This run uses the ASAP7 PDK with modified .lib files. The gates' delay, capacitance and power values were changed, so the results differ from those of the original ASAP7. The other PDK files (.lef, .gds, wire RC) are unchanged.

`src/rtl/spi_slave_tx_pkg.sv`:
```
// Shared SPI definitions: frame state encoding and mode-3 edge selection, common to
// the SPI master and this responder.
package spi_slave_tx_pkg;

  typedef enum logic [1:0] {
    StIdle  = 2'd0,
    StShift = 2'd1,
    StTail  = 2'd2
  } spi_state_e;

  // Mode 3: sclk idles high, data changes on the falling edge, master samples on rising.
  localparam bit SpiCpol        = 1'b1;
  localparam bit SpiShiftOnFall = 1'b1;
  localparam bit SdataIdle      = 1'b1;

  function automatic int unsigned cnt_width(input int unsigned data_w);
    return $clog2(data_w + 1);
  endfunction

endpackage

```
`src/rtl/spi_slave_tx_if.sv`:
```
// Local transmit handshake, SPI pins and frame status of the SPI responder.
interface spi_slave_tx_if #(
  parameter int unsigned DATA_W = 8
);

  logic [DATA_W-1:0] tx_data;
  logic              tx_valid;
  logic              tx_ready;
  logic              sclk;
  logic              cs_n;
  logic              sdata;
  logic              sdata_oe;
  logic              busy;
  logic              done;
  logic              underrun;
  logic              abort;

  modport slave (
    input  tx_data, tx_valid, sclk, cs_n,
    output tx_ready, sdata, sdata_oe, busy, done, underrun, abort
  );

  modport master (
    output tx_data, tx_valid, sclk, cs_n,
    input  tx_ready, sdata, sdata_oe, busy, done, underrun, abort
  );

endinterface

```
`src/rtl/spi_slave_tx_sync_edge_det.sv`:
```
// Synchronizes one asynchronous pin into clk and produces 1-clk rise/fall pulses.
module spi_slave_tx_sync_edge_det #(
  parameter int unsigned SYNC_STAGES = 2,
  parameter bit          RESET_VAL   = 1'b1
) (
  input  logic clk,
  input  logic n_rst,
  input  logic async_in,
  output logic rise,
  output logic fall
);

  logic [SYNC_STAGES-1:0] sync_q;
  logic                   prev_q;
  logic                   level;

  always_ff @(posedge clk or negedge n_rst) begin
    if (!n_rst) begin
      sync_q <= {SYNC_STAGES{RESET_VAL}};
      prev_q <= RESET_VAL;
    end else begin
      sync_q <= {sync_q[SYNC_STAGES-2:0], async_in};
      prev_q <= sync_q[SYNC_STAGES-1];
    end
  end

  assign level = sync_q[SYNC_STAGES-1];
  assign rise  = level & ~prev_q;
  assign fall  = ~level & prev_q;

endmodule

```
`src/rtl/spi_slave_tx.sv`:
```
// SPI responder (mode 3, slave->master only): one DATA_W-bit word per cs_n frame, MSB
// first, fed from a single-entry holding register on a valid/ready handshake.
module spi_slave_tx
  import spi_slave_tx_pkg::*;
#(
  parameter int unsigned       DATA_W      = 8,
  parameter int unsigned       SYNC_STAGES = 2,
  parameter logic [DATA_W-1:0] FILL        = {DATA_W{1'b1}}
) (
  input logic            clk,
  input logic            n_rst,
  spi_slave_tx_if.slave  bus
);

  localparam int unsigned     CntW    = cnt_width(DATA_W);
  localparam logic [CntW-1:0] CntFull = CntW'(DATA_W);

  logic sck_rise, sck_fall, cs_rise, cs_fall;
  logic sck_count, sck_shift;

  spi_slave_tx_sync_edge_det #(
    .SYNC_STAGES (SYNC_STAGES),
    .RESET_VAL   (SpiCpol)
  ) u_sync_sclk (
    .clk      (clk),
    .n_rst    (n_rst),
    .async_in (bus.sclk),
    .rise     (sck_rise),
    .fall     (sck_fall)
  );

  spi_slave_tx_sync_edge_det #(
    .SYNC_STAGES (SYNC_STAGES),
    .RESET_VAL   (1'b1)
  ) u_sync_cs (
    .clk      (clk),
    .n_rst    (n_rst),
    .async_in (bus.cs_n),
    .rise     (cs_rise),
    .fall     (cs_fall)
  );

  assign sck_shift = SpiShiftOnFall ? sck_fall : sck_rise;
  assign sck_count = SpiShiftOnFall ? sck_rise : sck_fall;

  spi_state_e        state_q, state_d;
  logic [CntW-1:0]   cnt_q, cnt_d;
  logic [DATA_W-1:0] shift_q, shift_d;
  logic [DATA_W-1:0] hold_q, hold_d;
  logic              hold_full_q, hold_full_d;
  logic              sdata_q, sdata_d;
  logic              done_p, underrun_p, abort_p;
  logic              accept, bypass;

  assign accept = bus.tx_valid & ~hold_full_q;

  always_comb begin
    state_d     = state_q;
    cnt_d       = cnt_q;
    shift_d     = shift_q;
    hold_d      = hold_q;
    hold_full_d = hold_full_q;
    sdata_d     = sdata_q;
    done_p      = 1'b0;
    underrun_p  = 1'b0;
    abort_p     = 1'b0;
    bypass      = 1'b0;

    unique case (state_q)
      StIdle: begin
        if (cs_fall) begin
          if (hold_full_q) begin
            shift_d     = hold_q;
            hold_full_d = 1'b0;
          end else if (bus.tx_valid) begin
            // Word offered in the very clk the frame starts goes straight to the shifter.
            shift_d = bus.tx_data;
            bypass  = 1'b1;
          end else begin
            shift_d    = FILL;
            underrun_p = 1'b1;
          end
          sdata_d = shift_d[DATA_W-1];
          cnt_d   = '0;
          state_d = StShift;
        end
      end

      StShift: begin
        if (sck_count) begin
          cnt_d = cnt_q + 1'b1;
          if (cnt_d == CntFull) begin
            done_p  = 1'b1;
            state_d = StTail;
          end
        end else if (sck_shift && cnt_q != '0) begin
          // The first falling edge precedes any sample, so the MSB is still pending.
          shift_d = {shift_q[DATA_W-2:0], 1'b1};
          sdata_d = shift_d[DATA_W-1];
        end
        if (cs_rise) begin
          abort_p = ~done_p;
          state_d = StIdle;
          sdata_d = SdataIdle;
          cnt_d   = '0;
        end
      end

      StTail: begin
        if (sck_shift) begin
          shift_d = {shift_q[DATA_W-2:0], 1'b1};
          sdata_d = shift_d[DATA_W-1];
        end
        if (cs_rise) begin
          state_d = StIdle;
          sdata_d = SdataIdle;
          cnt_d   = '0;
        end
      end

      default: begin
        state_d = StIdle;
        sdata_d = SdataIdle;
        cnt_d   = '0;
      end
    endcase

    if (accept && !bypass) begin
      hold_d      = bus.tx_data;
      hold_full_d = 1'b1;
    end
  end

  always_ff @(posedge clk or negedge n_rst) begin
    if (!n_rst) begin
      state_q     <= StIdle;
      cnt_q       <= '0;
      shift_q     <= FILL;
      hold_q      <= '0;
      hold_full_q <= 1'b0;
      sdata_q     <= SdataIdle;
    end else begin
      state_q     <= state_d;
      cnt_q       <= cnt_d;
      shift_q     <= shift_d;
      hold_q      <= hold_d;
      hold_full_q <= hold_full_d;
      sdata_q     <= sdata_d;
    end
  end

  assign bus.tx_ready = ~hold_full_q;
  assign bus.sdata    = sdata_q;
  assign bus.sdata_oe = (state_q != StIdle);
  assign bus.busy     = (state_q != StIdle);
  assign bus.done     = done_p;
  assign bus.underrun = underrun_p;
  assign bus.abort    = abort_p;

endmodule

```
`src/flat_wrapper.sv`:
```
// flat-port wrapper written by rule: the top's interface ports become plain ports
module spi_slave_tx_flat import spi_slave_tx_pkg::*;
#(
  parameter int unsigned       DATA_W      = 8,
  parameter int unsigned       SYNC_STAGES = 2,
  parameter logic [DATA_W-1:0] FILL        = {DATA_W{1'b1}}
)
  (clk, n_rst, bus_tx_data, bus_tx_valid, bus_sclk, bus_cs_n, bus_tx_ready, bus_sdata, bus_sdata_oe, bus_busy, bus_done, bus_underrun, bus_abort);
  spi_slave_tx_if #(.DATA_W(DATA_W)) bus_i ();
  input logic clk;
  input logic n_rst;
  input wire logic [$bits(bus_i.tx_data)-1:0] bus_tx_data;
  input wire logic [$bits(bus_i.tx_valid)-1:0] bus_tx_valid;
  input wire logic [$bits(bus_i.sclk)-1:0] bus_sclk;
  input wire logic [$bits(bus_i.cs_n)-1:0] bus_cs_n;
  output wire logic [$bits(bus_i.tx_ready)-1:0] bus_tx_ready;
  output wire logic [$bits(bus_i.sdata)-1:0] bus_sdata;
  output wire logic [$bits(bus_i.sdata_oe)-1:0] bus_sdata_oe;
  output wire logic [$bits(bus_i.busy)-1:0] bus_busy;
  output wire logic [$bits(bus_i.done)-1:0] bus_done;
  output wire logic [$bits(bus_i.underrun)-1:0] bus_underrun;
  output wire logic [$bits(bus_i.abort)-1:0] bus_abort;
  assign bus_i.tx_data = bus_tx_data;
  assign bus_i.tx_valid = bus_tx_valid;
  assign bus_i.sclk = bus_sclk;
  assign bus_i.cs_n = bus_cs_n;
  assign bus_tx_ready = bus_i.tx_ready;
  assign bus_sdata = bus_i.sdata;
  assign bus_sdata_oe = bus_i.sdata_oe;
  assign bus_busy = bus_i.busy;
  assign bus_done = bus_i.done;
  assign bus_underrun = bus_i.underrun;
  assign bus_abort = bus_i.abort;
  spi_slave_tx #(.DATA_W(DATA_W), .SYNC_STAGES(SYNC_STAGES), .FILL(FILL)) u_core (.clk(clk), .n_rst(n_rst), .bus(bus_i));
endmodule
```
`config.mk`:
```
export PLATFORM = asap7
export DESIGN_NAME = spi_slave_tx_flat
export DESIGN_NICKNAME = d
export VERILOG_FILES = /design/src/rtl/spi_slave_tx_pkg.sv /design/src/rtl/spi_slave_tx_if.sv /design/src/rtl/spi_slave_tx_sync_edge_det.sv /design/src/rtl/spi_slave_tx.sv /design/src/flat_wrapper.sv
export SDC_FILE = /design/constraint.sdc
export NUM_CORES = 1
export LEC_CHECK = 0
export BUFFER_PORTS_ARGS = -buffer_cell BUFx2_ASAP7_75t_R
export CORE_UTILIZATION = 55
export CORNER = WC
export CTS_CLUSTER_SIZE = 25
export DETAILED_ROUTE_END_ITERATION = 6
export GPL_TIMING_DRIVEN = 0
export PLACE_DENSITY = 0.87
export SLEW_MARGIN = 20
export SYNTH_ARGS = -nofsm -noshare
export SYNTH_HDL_FRONTEND = slang
export SYNTH_HIERARCHICAL = 1
export SYNTH_MINIMUM_KEEP_SIZE = 0
export SYNTH_SLANG_ARGS = --single-unit
export WC_NLDM_LIB_FILES = /design/modified/asap7sc7p5t_AO_RVT_SS_nldm_211120.lib /design/modified/asap7sc7p5t_INVBUF_RVT_SS_nldm_220122.lib /design/modified/asap7sc7p5t_OA_RVT_SS_nldm_211120.lib /design/modified/asap7sc7p5t_SIMPLE_RVT_SS_nldm_211120.lib /design/modified/asap7sc7p5t_SEQ_RVT_SS_nldm_220123.lib
```
`constraint.sdc`:
```
# times in ps, capacitances in fF
create_clock -name clk -period 853 [get_ports clk]
set_input_delay 42.65 -clock clk [delete_from_list [all_inputs] [get_ports clk]]
set_output_delay 42.65 -clock clk [all_outputs]
set_load 2 [all_outputs]
```
`asap7_excerpts/config.mk`:
```
# From asap7/config.mk (excerpt)
# A value set with ?= is a default, which the design's own settings replace.
export DONT_USE_CELLS          = *x1p*_ASAP7* *xp*_ASAP7*
export DONT_USE_CELLS          += SDF* ICG*
export MIN_ROUTING_LAYER       ?= M2
export MIN_CLK_ROUTING_LAYER   ?= M4
export MAX_ROUTING_LAYER       ?= M7
```
`asap7_excerpts/tech.lef`:
```
# From asap7/lef/asap7_tech_1x_201209.lef (excerpt)
LAYER M2
  TYPE ROUTING ;
  DIRECTION HORIZONTAL ;
  WIDTH 0.018 ;
  PITCH 0.045 0.036 ;
END M2
LAYER M3
  TYPE ROUTING ;
  DIRECTION VERTICAL ;
  PITCH 0.036 ;
  WIDTH 0.018 ;
END M3
LAYER M4
  TYPE ROUTING ;
  DIRECTION HORIZONTAL ;
  PITCH 0.048 ;
  WIDTH 0.024 ;
END M4
LAYER M5
  TYPE ROUTING ;
  DIRECTION VERTICAL ;
  PITCH 0.048 ;
  WIDTH 0.024 ;
END M5
LAYER M6
  TYPE ROUTING ;
  DIRECTION HORIZONTAL ;
  PITCH 0.064 ;
  WIDTH 0.032 ;
END M6
LAYER M7
  TYPE ROUTING ;
  DIRECTION VERTICAL ;
  PITCH 0.064 ;
  WIDTH 0.032 ;
  TYPE ROUTING ;
  DIRECTION VERTICAL ;
END M7
# From asap7/lef/asap7sc7p5t_28_R_1x_220121a.lef (excerpt)
SITE asap7sc7p5t
  CLASS CORE ;
  SIZE 0.054 BY 0.270 ;
END asap7sc7p5t
```
`asap7_excerpts/setRC.tcl`:
```
# From asap7/setRC.tcl (excerpt)
# kohm/um and fF/um, for estimates until the routed wires are extracted.
set_layer_rc -layer M2 -resistance 4.62311E-02 -capacitance 1.84542E-01
set_layer_rc -layer M3 -resistance 3.63251E-02 -capacitance 1.53955E-01
set_layer_rc -layer M4 -resistance 2.03083E-02 -capacitance 1.89434E-01
set_layer_rc -layer M5 -resistance 1.93005E-02 -capacitance 1.71593E-01
set_layer_rc -layer M6 -resistance 1.18619E-02 -capacitance 1.76146E-01
set_layer_rc -layer M7 -resistance 1.25311E-02 -capacitance 1.47030E-01
set_wire_rc -signal -resistance 3.23151E-02 -capacitance 1.73323E-01
set_wire_rc -clock -resistance 5.13971E-02 -capacitance 1.44549E-01
```
`asap7_excerpts/modified/cells.lib`:
```
/* modified .lib: these are not the original PDK's values */
/* Excerpt of the modified library that the flow read. It holds, for a selection of cell families,
   the type with the most total area after synthesis. It also covers part of the worst setup path
   after synthesis. Delay tables are given for some arcs of that path, cut to the rows and columns
   near its slews and loads. The other tables are samples, cut to their first index points. All
   files have the units and conditions of the first. Other cells, attributes and tables are omitted.
   */
/* /design/modified/asap7sc7p5t_AO_RVT_SS_nldm_211120.lib (modified) */
library (asap7sc7p5t_AO_RVT_SS_nldm_211120) {
  delay_model : table_lookup;
  capacitive_load_unit (1,ff);
  leakage_power_unit : "1pW";
  time_unit : "1ps";
  voltage_unit : "1V";
  nom_voltage : 0.63;
  lu_table_template (delay_template_7x7_x1) {
    variable_1 : input_net_transition;
    variable_2 : total_output_net_capacitance;
  }
  power_lut_template (power_template_7x7_x1) {
    variable_1 : input_transition_time;
    variable_2 : total_output_net_capacitance;
  }
  cell (AO21x1_ASAP7_75t_R) {
    area : 0.08748;
    leakage_power () {
      value : 1021.16;
    }
    pin (Y) {
      direction : output;
      function : "(A1 * A2) + (B)";
      timing () {
        related_pin : "A1";
        timing_sense : positive_unate;
        timing_type : combinational;
        cell_rise (delay_template_7x7_x1) {
          index_1 ("5, 10, 20");
          index_2 ("0.72, 1.44");
          values ( \
            "29.9271, 36.2954", \
            "31.4586, 37.8306", \
            "34.4206, 40.7511" \
          );
        }
      }
      internal_power () {
        related_pin : "B";
        when : "(!A1 * !A2)";
        rise_power (power_template_7x7_x1) {
          index_1 ("5, 10, 20");
          index_2 ("0.72, 1.44, 2.88");
          values ( \
            "0.0751363, 0.0776012, 0.0794849", \
            "0.0729599, 0.0755201, 0.0775818", \
            "0.0689583, 0.0712235, 0.0737885" \
          );
        }
      }
    }
    pin (A1) {
      direction : input;
      capacitance : 0.529941;
    }
    pin (A2) {
      direction : input;
      capacitance : 0.5441;
    }
    pin (B) {
      direction : input;
      capacitance : 0.545015;
    }
  }
}
/* /design/modified/asap7sc7p5t_INVBUF_RVT_SS_nldm_220122.lib (modified) */
library (asap7sc7p5t_INVBUF_RVT_SS_nldm_211120) {
  lu_table_template (delay_template_7x7_x1) {
    variable_1 : input_net_transition;
    variable_2 : total_output_net_capacitance;
  }
  cell (BUFx2_ASAP7_75t_R) {
    area : 0.0729;
    leakage_power () {
      value : 810.937;
    }
    pin (Y) {
      direction : output;
      function : "A";
      timing () {
        related_pin : "A";
        timing_sense : positive_unate;
        timing_type : combinational;
        cell_rise (delay_template_7x7_x1) {
          index_1 ("5, 10");
          index_2 ("1.44, 2.88");
          values ( \
            "25.6275, 31.19", \
            "27.6194, 33.2069" \
          );
        }
      }
    }
    pin (A) {
      direction : input;
      capacitance : 0.37481;
    }
  }
  cell (INVx1_ASAP7_75t_R) {
    area : 0.04374;
    leakage_power () {
      value : 261.648;
    }
    pin (Y) {
      direction : output;
      function : "!A";
    }
    pin (A) {
      direction : input;
      capacitance : 0.555615;
    }
  }
  cell (INVx3_ASAP7_75t_R) {
    area : 0.0729;
    pin (Y) {
      direction : output;
      function : "!A";
      timing () {
        related_pin : "A";
        timing_sense : negative_unate;
        timing_type : combinational;
        cell_fall (delay_template_7x7_x1) {
          index_1 ("10, 20, 40");
          index_2 ("1.44, 2.88");
          values ( \
            "15.9501, 20.2756", \
            "21.0953, 27.0474", \
            "28.128, 36.6929" \
          );
        }
      }
    }
    pin (A) {
      direction : input;
      capacitance : 1.57648;
    }
  }
}
/* /design/modified/asap7sc7p5t_OA_RVT_SS_nldm_211120.lib (modified) */
library (asap7sc7p5t_OA_RVT_SS_nldm_211120) {
  lu_table_template (delay_template_7x7_x1) {
    variable_1 : input_net_transition;
    variable_2 : total_output_net_capacitance;
  }
  cell (OA21x2_ASAP7_75t_R) {
    area : 0.10206;
    pin (Y) {
      direction : output;
      function : "(A1 * B) + (A2 * B)";
      timing () {
        related_pin : "A1";
        timing_sense : positive_unate;
        timing_type : combinational;
        cell_rise (delay_template_7x7_x1) {
          index_1 ("40, 80");
          index_2 ("1.44, 2.88");
          values ( \
            "81.3581, 92.5944", \
            "101.624, 113.078" \
          );
        }
      }
    }
    pin (A1) {
      direction : input;
      capacitance : 0.507875;
    }
    pin (A2) {
      direction : input;
      capacitance : 0.537495;
    }
    pin (B) {
      direction : input;
      capacitance : 0.526292;
    }
  }
  cell (OA22x2_ASAP7_75t_R) {
    area : 0.1458;
    leakage_power () {
      value : 1763.54;
    }
    pin (Y) {
      direction : output;
      function : "(A1 * B1) + (A1 * B2) + (A2 * B1) + (A2 * B2)";
    }
    pin (A1) {
      direction : input;
      capacitance : 0.500454;
    }
    pin (A2) {
      direction : input;
      capacitance : 0.538222;
    }
    pin (B1) {
      direction : input;
      capacitance : 0.456143;
    }
    pin (B2) {
      direction : input;
      capacitance : 0.508207;
    }
  }
}
/* /design/modified/asap7sc7p5t_SIMPLE_RVT_SS_nldm_211120.lib (modified) */
library (asap7sc7p5t_SIMPLE_RVT_SS_nldm_211120) {
  lu_table_template (delay_template_7x7_x1) {
    variable_1 : input_net_transition;
    variable_2 : total_output_net_capacitance;
  }
  power_lut_template (power_template_7x7_x1) {
    variable_1 : input_transition_time;
    variable_2 : total_output_net_capacitance;
  }
  cell (AND2x4_ASAP7_75t_R) {
    area : 0.1458;
    pin (Y) {
      direction : output;
      function : "(A * B)";
      timing () {
        related_pin : "B";
        timing_sense : positive_unate;
        timing_type : combinational;
        cell_rise (delay_template_7x7_x1) {
          index_1 ("20, 40, 80, 160");
          index_2 ("2.88, 5.76, 11.52");
          values ( \
            "48.1957, 56.7133, 71.8673", \
            "57.5601, 66.0612, 81.1999", \
            "70.9352, 79.686, 95.0947", \
            "89.3722, 98.4916, 114.036" \
          );
        }
      }
    }
    pin (A) {
      direction : input;
      capacitance : 0.686025;
    }
    pin (B) {
      direction : input;
      capacitance : 0.658709;
    }
  }
  cell (AND3x1_ASAP7_75t_R) {
    area : 0.08748;
    leakage_power () {
      value : 542.808;
    }
    pin (Y) {
      direction : output;
      function : "(A * B * C)";
    }
    pin (A) {
      direction : input;
      capacitance : 0.395041;
    }
    pin (B) {
      direction : input;
      capacitance : 0.368016;
    }
    pin (C) {
      direction : input;
      capacitance : 0.367447;
    }
  }
  cell (NAND2x1_ASAP7_75t_R) {
    area : 0.08748;
    leakage_power () {
      value : 683.333;
    }
    pin (Y) {
      direction : output;
      function : "(!A) + (!B)";
      timing () {
        related_pin : "A";
        timing_sense : negative_unate;
        timing_type : combinational;
        cell_rise (delay_template_7x7_x1) {
          index_1 ("5, 10, 20");
          index_2 ("0.72, 1.44");
          values ( \
            "19.3231, 25.4502", \
            "21.4456, 27.6253", \
            "26.0124, 32.1546" \
          );
        }
      }
    }
    pin (A) {
      direction : input;
      capacitance : 0.693674;
    }
    pin (B) {
      direction : input;
      capacitance : 0.693333;
    }
  }
  cell (NOR2x1_ASAP7_75t_R) {
    area : 0.08748;
    leakage_power () {
      value : 865.619;
    }
    pin (Y) {
      direction : output;
      function : "(!A * !B)";
      internal_power () {
        related_pin : "B";
        rise_power (power_template_7x7_x1) {
          index_1 ("5, 10, 20");
          index_2 ("0.72, 1.44, 2.88");
          values ( \
            "0.137879, 0.139885, 0.140987", \
            "0.134182, 0.136589, 0.138602", \
            "0.1312, 0.133158, 0.136164" \
          );
        }
      }
    }
    pin (A) {
      direction : input;
      capacitance : 0.723958;
    }
    pin (B) {
      direction : input;
      capacitance : 0.735854;
    }
  }
  cell (NOR2x2_ASAP7_75t_R) {
    area : 0.1458;
    pin (Y) {
      direction : output;
      function : "(!A * !B)";
      timing () {
        related_pin : "A";
        timing_sense : negative_unate;
        timing_type : combinational;
        cell_rise (delay_template_7x7_x1) {
          index_1 ("20, 40");
          index_2 ("1.44, 2.88, 5.76");
          values ( \
            "22.5576, 28.4299, 39.9569", \
            "27.1932, 34.1301, 46.3771" \
          );
        }
      }
    }
    pin (A) {
      direction : input;
      capacitance : 1.3938;
    }
    pin (B) {
      direction : input;
      capacitance : 1.48396;
    }
  }
  cell (OR2x6_ASAP7_75t_R) {
    area : 0.17496;
    leakage_power () {
      value : 3437.24;
    }
    pin (Y) {
      direction : output;
      function : "(A) + (B)";
      timing () {
        related_pin : "B";
        timing_sense : positive_unate;
        timing_type : combinational;
        cell_fall (delay_template_7x7_x1) {
          index_1 ("40, 80");
          index_2 ("2.88, 5.76");
          values ( \
            "78.2636, 85.3372", \
            "92.4277, 99.6967" \
          );
        }
      }
    }
    pin (A) {
      direction : input;
      capacitance : 0.787974;
    }
    pin (B) {
      direction : input;
      capacitance : 0.776099;
    }
  }
  cell (TIEHIx1_ASAP7_75t_R) {
    area : 0.04374;
    leakage_power () {
      value : 0.744823;
    }
    pin (H) {
      direction : output;
      function : "1";
    }
  }
  cell (XNOR2x2_ASAP7_75t_R) {
    area : 0.16038;
    leakage_power () {
      value : 2197.57;
    }
    pin (Y) {
      direction : output;
      function : "(A * B) + (!A * !B)";
      timing () {
        related_pin : "A";
        timing_sense : positive_unate;
        timing_type : combinational;
        when : "B";
        cell_rise (delay_template_7x7_x1) {
          index_1 ("5, 10, 20");
          index_2 ("1.44, 2.88, 5.76");
          values ( \
            "39.6379, 46.953, 59.5924", \
            "41.2829, 48.6006, 61.2412", \
            "44.525, 51.8294, 64.4739" \
          );
        }
      }
    }
    pin (A) {
      direction : input;
      capacitance : 0.712731;
    }
    pin (B) {
      direction : input;
      capacitance : 0.678445;
    }
  }
}
/* /design/modified/asap7sc7p5t_SEQ_RVT_SS_nldm_220123.lib (modified) */
library (asap7sc7p5t_SEQ_RVT_SS_nldm_220123) {
  lu_table_template (delay_template_7x7) {
    variable_1 : input_net_transition;
    variable_2 : total_output_net_capacitance;
  }
  power_lut_template (passive_power_template_7x1) {
    variable_1 : input_transition_time;
  }
  cell (DFFASRHQNx1_ASAP7_75t_R) {
    area : 0.37908;
    leakage_power () {
      value : 2522.77;
    }
    pin (QN) {
      direction : output;
      function : "IQN";
      timing () {
        related_pin : "CLK";
        timing_sense : non_unate;
        timing_type : rising_edge;
        cell_fall (delay_template_7x7) {
          index_1 ("5, 10, 20");
          index_2 ("1.44, 2.88");
          values ( \
            "137.239, 158.958", \
            "140.074, 161.798", \
            "145.701, 167.432" \
          );
        }
      }
    }
    pin (CLK) {
      direction : input;
      capacitance : 0.368885;
      internal_power () {
        when : "(!D * !RESETN * !SETN * !QN)";
        rise_power (passive_power_template_7x1) {
          index_1 ("5, 10");
          values ( \
            "0.165569, 0.164343" \
          );
        }
      }
    }
    pin (D) {
      direction : input;
      capacitance : 0.448639;
    }
    pin (RESETN) {
      direction : input;
      capacitance : 0.598421;
    }
    pin (SETN) {
      direction : input;
      capacitance : 0.872448;
    }
    ff (IQN,IQNN) {
      clear : "!SETN";
      clocked_on : "CLK";
      next_state : "!D";
      preset : "!RESETN";
    }
  }
}
```
# results with the modified .lib
* Word level (Yosys, flattened, before mapping)
Index checks and enable logic that the tools add are counted.
** Operators by class
- Muxes and demuxes :: 42
- Reductions and logical operators :: 14
- Equality and inequality tests :: 13
- Bitwise gates (word level) :: 11
- Add/sub/neg operators :: 1
** Operators with widths (count)
- 2-to-1 mux 7 bit :: 4
- 2-to-1 mux 1 bit :: 23
- one-hot mux 7 bit (3 select lines) :: 1
- 2-to-1 mux 4 bit :: 4
- 2-to-1 mux 8 bit :: 2
- inequality test 3 x 1 -> 1 bit (second input constant) :: 4
- one-hot mux 4 bit (3 select lines) :: 1
- 2-to-1 mux 2 bit :: 5
- inequality test 2 x 1 -> 1 bit (second input constant) :: 4
- AND reduction 4 bit :: 2
- inverter 1 bit :: 6
- one-hot mux 2 bit (3 select lines) :: 1
- nonzero test 2 bit :: 3
- bitwise AND 1 bit :: 5
- AND reduction 5 bit :: 1
- adder 4 x 1 -> 4 bit (second input constant) :: 1
- == test 4 bit (second input constant) :: 1
- nonzero test 4 bit :: 1
- inequality test 3 x 2 -> 1 bit (second input constant) :: 1
- one-hot mux 1 bit (3 select lines) :: 1
- AND reduction 3 bit :: 1
- nonzero test 3 bit :: 1
- == test 2 x 1 -> 1 bit (second input constant) :: 1
- == test 2 bit (second input constant) :: 1
- 5 further kinds :: 6
** Word-level totals
- Output and inout bits :: 7
- Input bits :: 13
- Word-level logic and storage cells :: 91
- Bits in registers :: 29

* Longest topological paths before layout
- Depth in word-level cells :: 8
- Depth in mapped cells :: 8
- Gate-level depth less buffers :: 7

* Modules after synthesis
Netlist, hierarchy kept.
** By module, submodules not included
- spi_slave_tx :: cells each 142, area an instance 19.887 µm², sequential area each 8.719 µm², times used 1
- spi_slave_tx_sync_edge_det :: cells each 8, area an instance 1.560 µm², sequential area each 1.137 µm², times used 2

* Least setup slack after synthesis
Ideal clock, no wire load.
- Path type :: register to register
- Start point :: register u_core.u_sync_sclk.sync_q[1]
- End point :: register u_core.state_q[1]
- Setup time :: 57.9 ps
- Path slack :: 201.0 ps
- Data required time :: 795.1 ps
- Cell stages (with the launch flop) :: 8
- Arrival :: 594.1 ps
- Cell sequence :: DFFASRHQNx1 INVx5 AND2x4 INVx3 OR4x2 OR2x6 NOR2x2 OA21x2
** Between the ends
- Word-level cells in the longest chain between the ends :: 3
** RTL lines
- start, declared :: RTL line spi_slave_tx_sync_edge_det.sv:13 : logic [SYNC_STAGES-1:0] sync_q;
- start signal, assigned :: RTL line spi_slave_tx_sync_edge_det.sv:19 : sync_q <= {SYNC_STAGES{RESET_VAL}};
- start signal, assigned :: RTL line spi_slave_tx_sync_edge_det.sv:22 : sync_q <= {sync_q[SYNC_STAGES-2:0], async_in};
- bitwise AND 1 bit :: RTL line spi_slave_tx_sync_edge_det.sv:28 : assign rise = level & ~prev_q;
- named net u_core.sck_count :: RTL line spi_slave_tx.sv:19 : logic sck_count, sck_shift;
- inequality test 3 x 1 -> 1 bit (no line)
- AND reduction 4 bit (no line)
- end signal, assigned :: RTL line spi_slave_tx.sv:136 : state_q <= StIdle;
- end signal, assigned :: RTL line spi_slave_tx.sv:143 : state_q <= state_d;
- end, declared :: RTL line spi_slave_tx.sv:46 : spi_state_e state_q, state_d;
The timed path passes the listed nets, and every way through them passes these cells.
A chain may end at the register's enable or synchronous reset.

* Worst setup path after layout
- Start point :: register u_core.u_sync_sclk.sync_q[1]
- End point :: output bus_abort
** Between the ends
- Word-level cells in the longest chain between the ends :: 6
** RTL lines
- bitwise AND 1 bit :: RTL line spi_slave_tx_sync_edge_det.sv:28
- named net u_core.sck_count :: RTL line spi_slave_tx.sv:19
- 2-to-1 mux 1 bit :: RTL line spi_slave_tx.sv:90 : if (sck_count) begin
- 2-to-1 mux 1 bit :: RTL line spi_slave_tx.sv:69 : unique case (state_q)
- inverter 1 bit :: RTL line spi_slave_tx.sv:102 : abort_p = ~done_p;
- 2-to-1 mux 1 bit :: RTL line spi_slave_tx.sv:101 : if (cs_rise) begin
- 2-to-1 mux 1 bit :: RTL line spi_slave_tx.sv:69
- end, declared :: RTL line flat_wrapper.sv:22 : output wire logic [$bits(bus_i.abort)-1:0] bus_abort;
The timed path passes the listed nets, and every way through them passes these cells. The select of a mux whose other input is x is not followed.

* The excerpt's cells in the synthesized netlist
** Cells by type
- DFFASRHQNx1 :: count 29, total area 10.993 µm²
- AO21x1 :: count 15, total area 1.312 µm²
- NOR2x1 :: count 14, total area 1.225 µm²
- NAND2x1 :: count 13, total area 1.137 µm²
- OA22x2 :: count 7, total area 1.021 µm²
- INVx1 :: count 19, total area 0.831 µm²
- BUFx2 :: count 8, total area 0.583 µm²
- AND3x1 :: count 5, total area 0.437 µm²
- AND2x4 :: count 2, total area 0.292 µm²
- OA21x2 :: count 2, total area 0.204 µm²
- OR2x6 :: count 1, total area 0.175 µm²
- XNOR2x2 :: count 1, total area 0.160 µm²
- NOR2x2 :: count 1, total area 0.146 µm²
- TIEHIx1 :: count 3, total area 0.131 µm²
- INVx3 :: count 1, total area 0.073 µm²
- other types (17) :: count 37, total area 4.287 µm²
- total :: count 158, total area 23.007 µm²

* Slew, load and delay along the worst setup path after synthesis
Ideal clock, no wire load.
** Launch
- Path type :: register to register
- Launch clock arrival :: 0.0 ps
** Arc by arc
- DFFASRHQNx1 :: arc CLK to QN, edge in and out rise to fall, input transition 0.0 ps, fanout 1, load capacitance 2.59 fF, arc delay 151.7 ps, output arrival 151.7 ps
- INVx5 :: arc A to Y, edge in and out fall to rise, input transition 87.2 ps, fanout 3, load capacitance 1.84 fF, arc delay 39.2 ps, output arrival 190.9 ps
- AND2x4 :: arc B to Y, edge in and out rise to rise, input transition 49.7 ps, fanout 6, load capacitance 4.27 fF, arc delay 64.9 ps, output arrival 255.8 ps
- INVx3 :: arc A to Y, edge in and out rise to fall, input transition 36.4 ps, fanout 3, load capacitance 1.38 fF, arc delay 26.5 ps, output arrival 282.3 ps
- OR4x2 :: arc D to Y, edge in and out fall to fall, input transition 26.1 ps, fanout 2, load capacitance 1.84 fF, arc delay 124.6 ps, output arrival 406.9 ps
- OR2x6 :: arc B to Y, edge in and out fall to fall, input transition 50.0 ps, fanout 4, load capacitance 3.40 fF, arc delay 83.1 ps, output arrival 490.0 ps
- NOR2x2 :: arc A to Y, edge in and out fall to rise, input transition 31.8 ps, fanout 2, load capacitance 2.50 fF, arc delay 30.1 ps, output arrival 520.1 ps
- OA21x2 :: arc A1 to Y, edge in and out rise to rise, input transition 40.8 ps, fanout 1, load capacitance 0.45 fF, arc delay 74.0 ps, output arrival 594.1 ps
** At the end point
- Arrival :: 594.1 ps
- Data required time :: 795.1 ps
- Path slack :: 201.0 ps

# results with the modified .lib
==> flow_metrics.env <==
export IMPL_status="completed"
export IMPL_synth_distinct_cells=32
export IMPL_fin_skew_ps=5.57
export IMPL_ys_ff_latch=29
export IMPL_clock_path_buffers=2
export IMPL_core_sq_um=39.9
export IMPL_vias_per_cell=5.86
export IMPL_tightest_slew_ps=210
export IMPL_layout_commonest_cell="BUFx2"
export IMPL_cts_buffers=5
export IMPL_wl_m3_um=204
export IMPL_drc=0
export IMPL_io_pins=20
export IMPL_drt_iter0_drc=59
export IMPL_ys_warn_count=35
export IMPL_grt_pass1_wl_um=649
export IMPL_utilization=0.715
export IMPL_grt_use_total=0.0735
export IMPL_die_w_um=8.47
export IMPL_rsz0062_at_grt="no"
export IMPL_fin_crit_ps=744
export IMPL_diodes=0
export IMPL_gpl_final_weighted_congestion=0.509
export IMPL_critPathCaptureType="primary output"
export IMPL_power_leakage_nw=145
export IMPL_worstPathMaxFanout=6
export IMPL_initial_core_util=0.577
export IMPL_setup_viol=0
export IMPL_cts_root_buffer="BUFx2"
export IMPL_routed_wl_um=384
export IMPL_die_y_um=8.47
export IMPL_crit_slowest_cell="DFFASRHQNx1"
export IMPL_synthFlopType="DFFASRHQNx1"
export IMPL_maxCapViolations=0
export IMPL_post_route_period_util=0.872
export IMPL_die_area_sq_um=71.7
export IMPL_grt_pass1_vias=1523
export IMPL_synth_area_leader_cell="DFFASRHQNx1"
export IMPL_hold_buffers=15
export IMPL_layout_common_cells="BUFx2 (50), DFFASRHQNx1 (29), TIEHIx1 (29), INVx1 (19), AO21x1 (15)"
export IMPL_area_delta_synth_final_pct=24.1
export IMPL_cts_resized=0
export IMPL_postCtsSetupBuffers=0
export IMPL_dr_wl_m4_um=33
export IMPL_path_common_cell="BUFx2"
export IMPL_rows=23
export IMPL_cts_tree="built"
export IMPL_synth_top_cell_area_share=0.478
export IMPL_clkLatencyLatePin_ps=69
export IMPL_startpoint_type="flip-flop"
export IMPL_path_clk_slew_ps=35
export IMPL_cp_cell_sequence="INVx5, AND2x4, INVx3, OR4x2, OR2x6, AND3x1, BUFx2, BUFx2"
export IMPL_netlist_area_sq_um=23.0
export IMPL_maxSlewHeadroom=0.343
export IMPL_ir_drop_mv=1.20
export IMPL_cts_sinks=29
export IMPL_crit_required_ps=810
export IMPL_synthTopCellsByArea="DFFASRHQNx1 (48%), AO21x1 (5.7%), NOR2x1 (5.3%)"
export IMPL_seq_area_frac_synth=0.478
export IMPL_drv_slew=0
export IMPL_finalNetCount=238
export IMPL_postRouteAntennaNets=0
export IMPL_cp_arrival_ps=701
export IMPL_hpwl_um=295
export IMPL_grt_max_degree=16
export IMPL_tns_ps=0
export IMPL_critical_path_max_stage_delay_ps=172
export IMPL_synthArstFlopShare=1.00
export IMPL_grt_ovfl_total=0
export IMPL_finalHoldViolCount=0
export IMPL_synth_avg_cell_area_sq_um=0.146
export IMPL_via_count=1595
export IMPL_m2_length_um=136
export IMPL_power_density_nw_per_um2=3600
export IMPL_first_pass_iters=2
export IMPL_postSynthCellCount=158
export IMPL_portBuffers=19
export IMPL_hold_path_class="in2reg"
export IMPL_drive_gt1_frac=0.367
export IMPL_critPathKind="reg2out"
export IMPL_htree_levels=2
export IMPL_routedWlPerCell_um=1.41
export IMPL_fmax_ghz=1.34
[Yosys cell counts (all sizes together) (3+ instances only)]
cell type  number
AND2            4
AND3            5
AO21           15
AOI21          10
BUF             9
DFFASRHQN      29
INV            23
NAND2          13
NOR2           15
OA211           8
OA22            7
TIEHI           3
[worst max-delay path: cells and delay by family, from the launching register on]
| kind | cells | cell delay [ps] |
|---|---|---|
| and+or+nand+nor | 4 | 325 |
| DFF | 1 | 172 |
| buffers and inverters | 4 | 135 |
[state kept, by name, indices dropped and copies added, names as in the netlist]
signal	flops
u_core/cnt_q	4
u_core/shift_q	7
u_core/bus.sdata	1
u_core/hold_q	8
u_core/state_q	2
u_core/u_sync_sclk/sync_q	2
u_core/u_sync_sclk/prev_q	1
u_core/hold_full_q	1
u_core/u_sync_cs/sync_q	2
u_core/u_sync_cs/prev_q	1
[final cells by class]
cell class	count	area [sq um]
Fill cell	204	11.4
Sequential cell	29	11.0
Multi-Input combinational cell	94	10.0
Timing Repair Buffer	34	2.48
Tap cell	46	1.34
Tie cell	29	1.27
Inverter	23	1.17
Buffer	9	0.700
Clock buffer	8	0.583
[where the power goes]
group	internal [W]	switching [W]
Clock	0.00000473	0.00000811
Sequential	0.0000339	0.00000791
Combinational	0.0000219	0.0000260
Total	0.0000605	0.0000420
[logic make-up (layout without fill, tap and decap cells)]
| kind of cell | count (synthesis) | after routing | synth area share |
|---|---|---|---|
| and+or+nand+nor | 47 | 47 | 0.198 |
| xor gates and xnor gates | 1 | 1 | 0.00697 |
| other | 3 | 29 | 0.00570 |
| AOI/OAI and AO/OA | 46 | 46 | 0.230 |
| DFF | 29 | 29 | 0.478 |
| buffers and inverters | 32 | 74 | 0.0811 |
[final timing paths]
path	startpoint	endpoint	slack [ps]	depth (start not counted)
worst max-delay path	u_core/u_sync_sclk/sync_q[1]	bus_abort	109	8
min in group asynchronous	n_rst	u_core/bus.sdata	20	3
max in group asynchronous	n_rst	u_core/cnt_q[3]	712	4
worst min register to register	u_core/u_sync_sclk/sync_q[0]	u_core/u_sync_sclk/sync_q[1]	118	1
worst max register to register	u_core/u_sync_sclk/sync_q[1]	u_core/shift_q[5]	189	7
worst min-delay path	bus_cs_n	u_core/u_sync_cs/sync_q[0]	11	3
[routing by layer]
layer	global-route usage	up-vias	share of wire
M4	0.0258	16	0.086
M3	0.156	86	0.53
M5	0.0265	0	0.029
M7	0	-	0
M6	0	0	0
M2	0.151	864	0.35
M1	-	629	-
[per-stage QoR]
stage                     cell area, sq um  cells   power, W  worst slack (ps)  hold slack [ps]
final                                 28.5    272   0.000103               109             11.1
after global routing                  28.5    272   0.000107              87.7             3.45
after CTS                             28.5    272   0.000103               105             7.66
after detailed placement              26.9    249  0.0000897               196             42.0
after global placement                26.9    249  0.0000874               202             41.9
after floorplan                       24.1    184  0.0000810               201            -22.9
(Power assumes the default switching activity.)
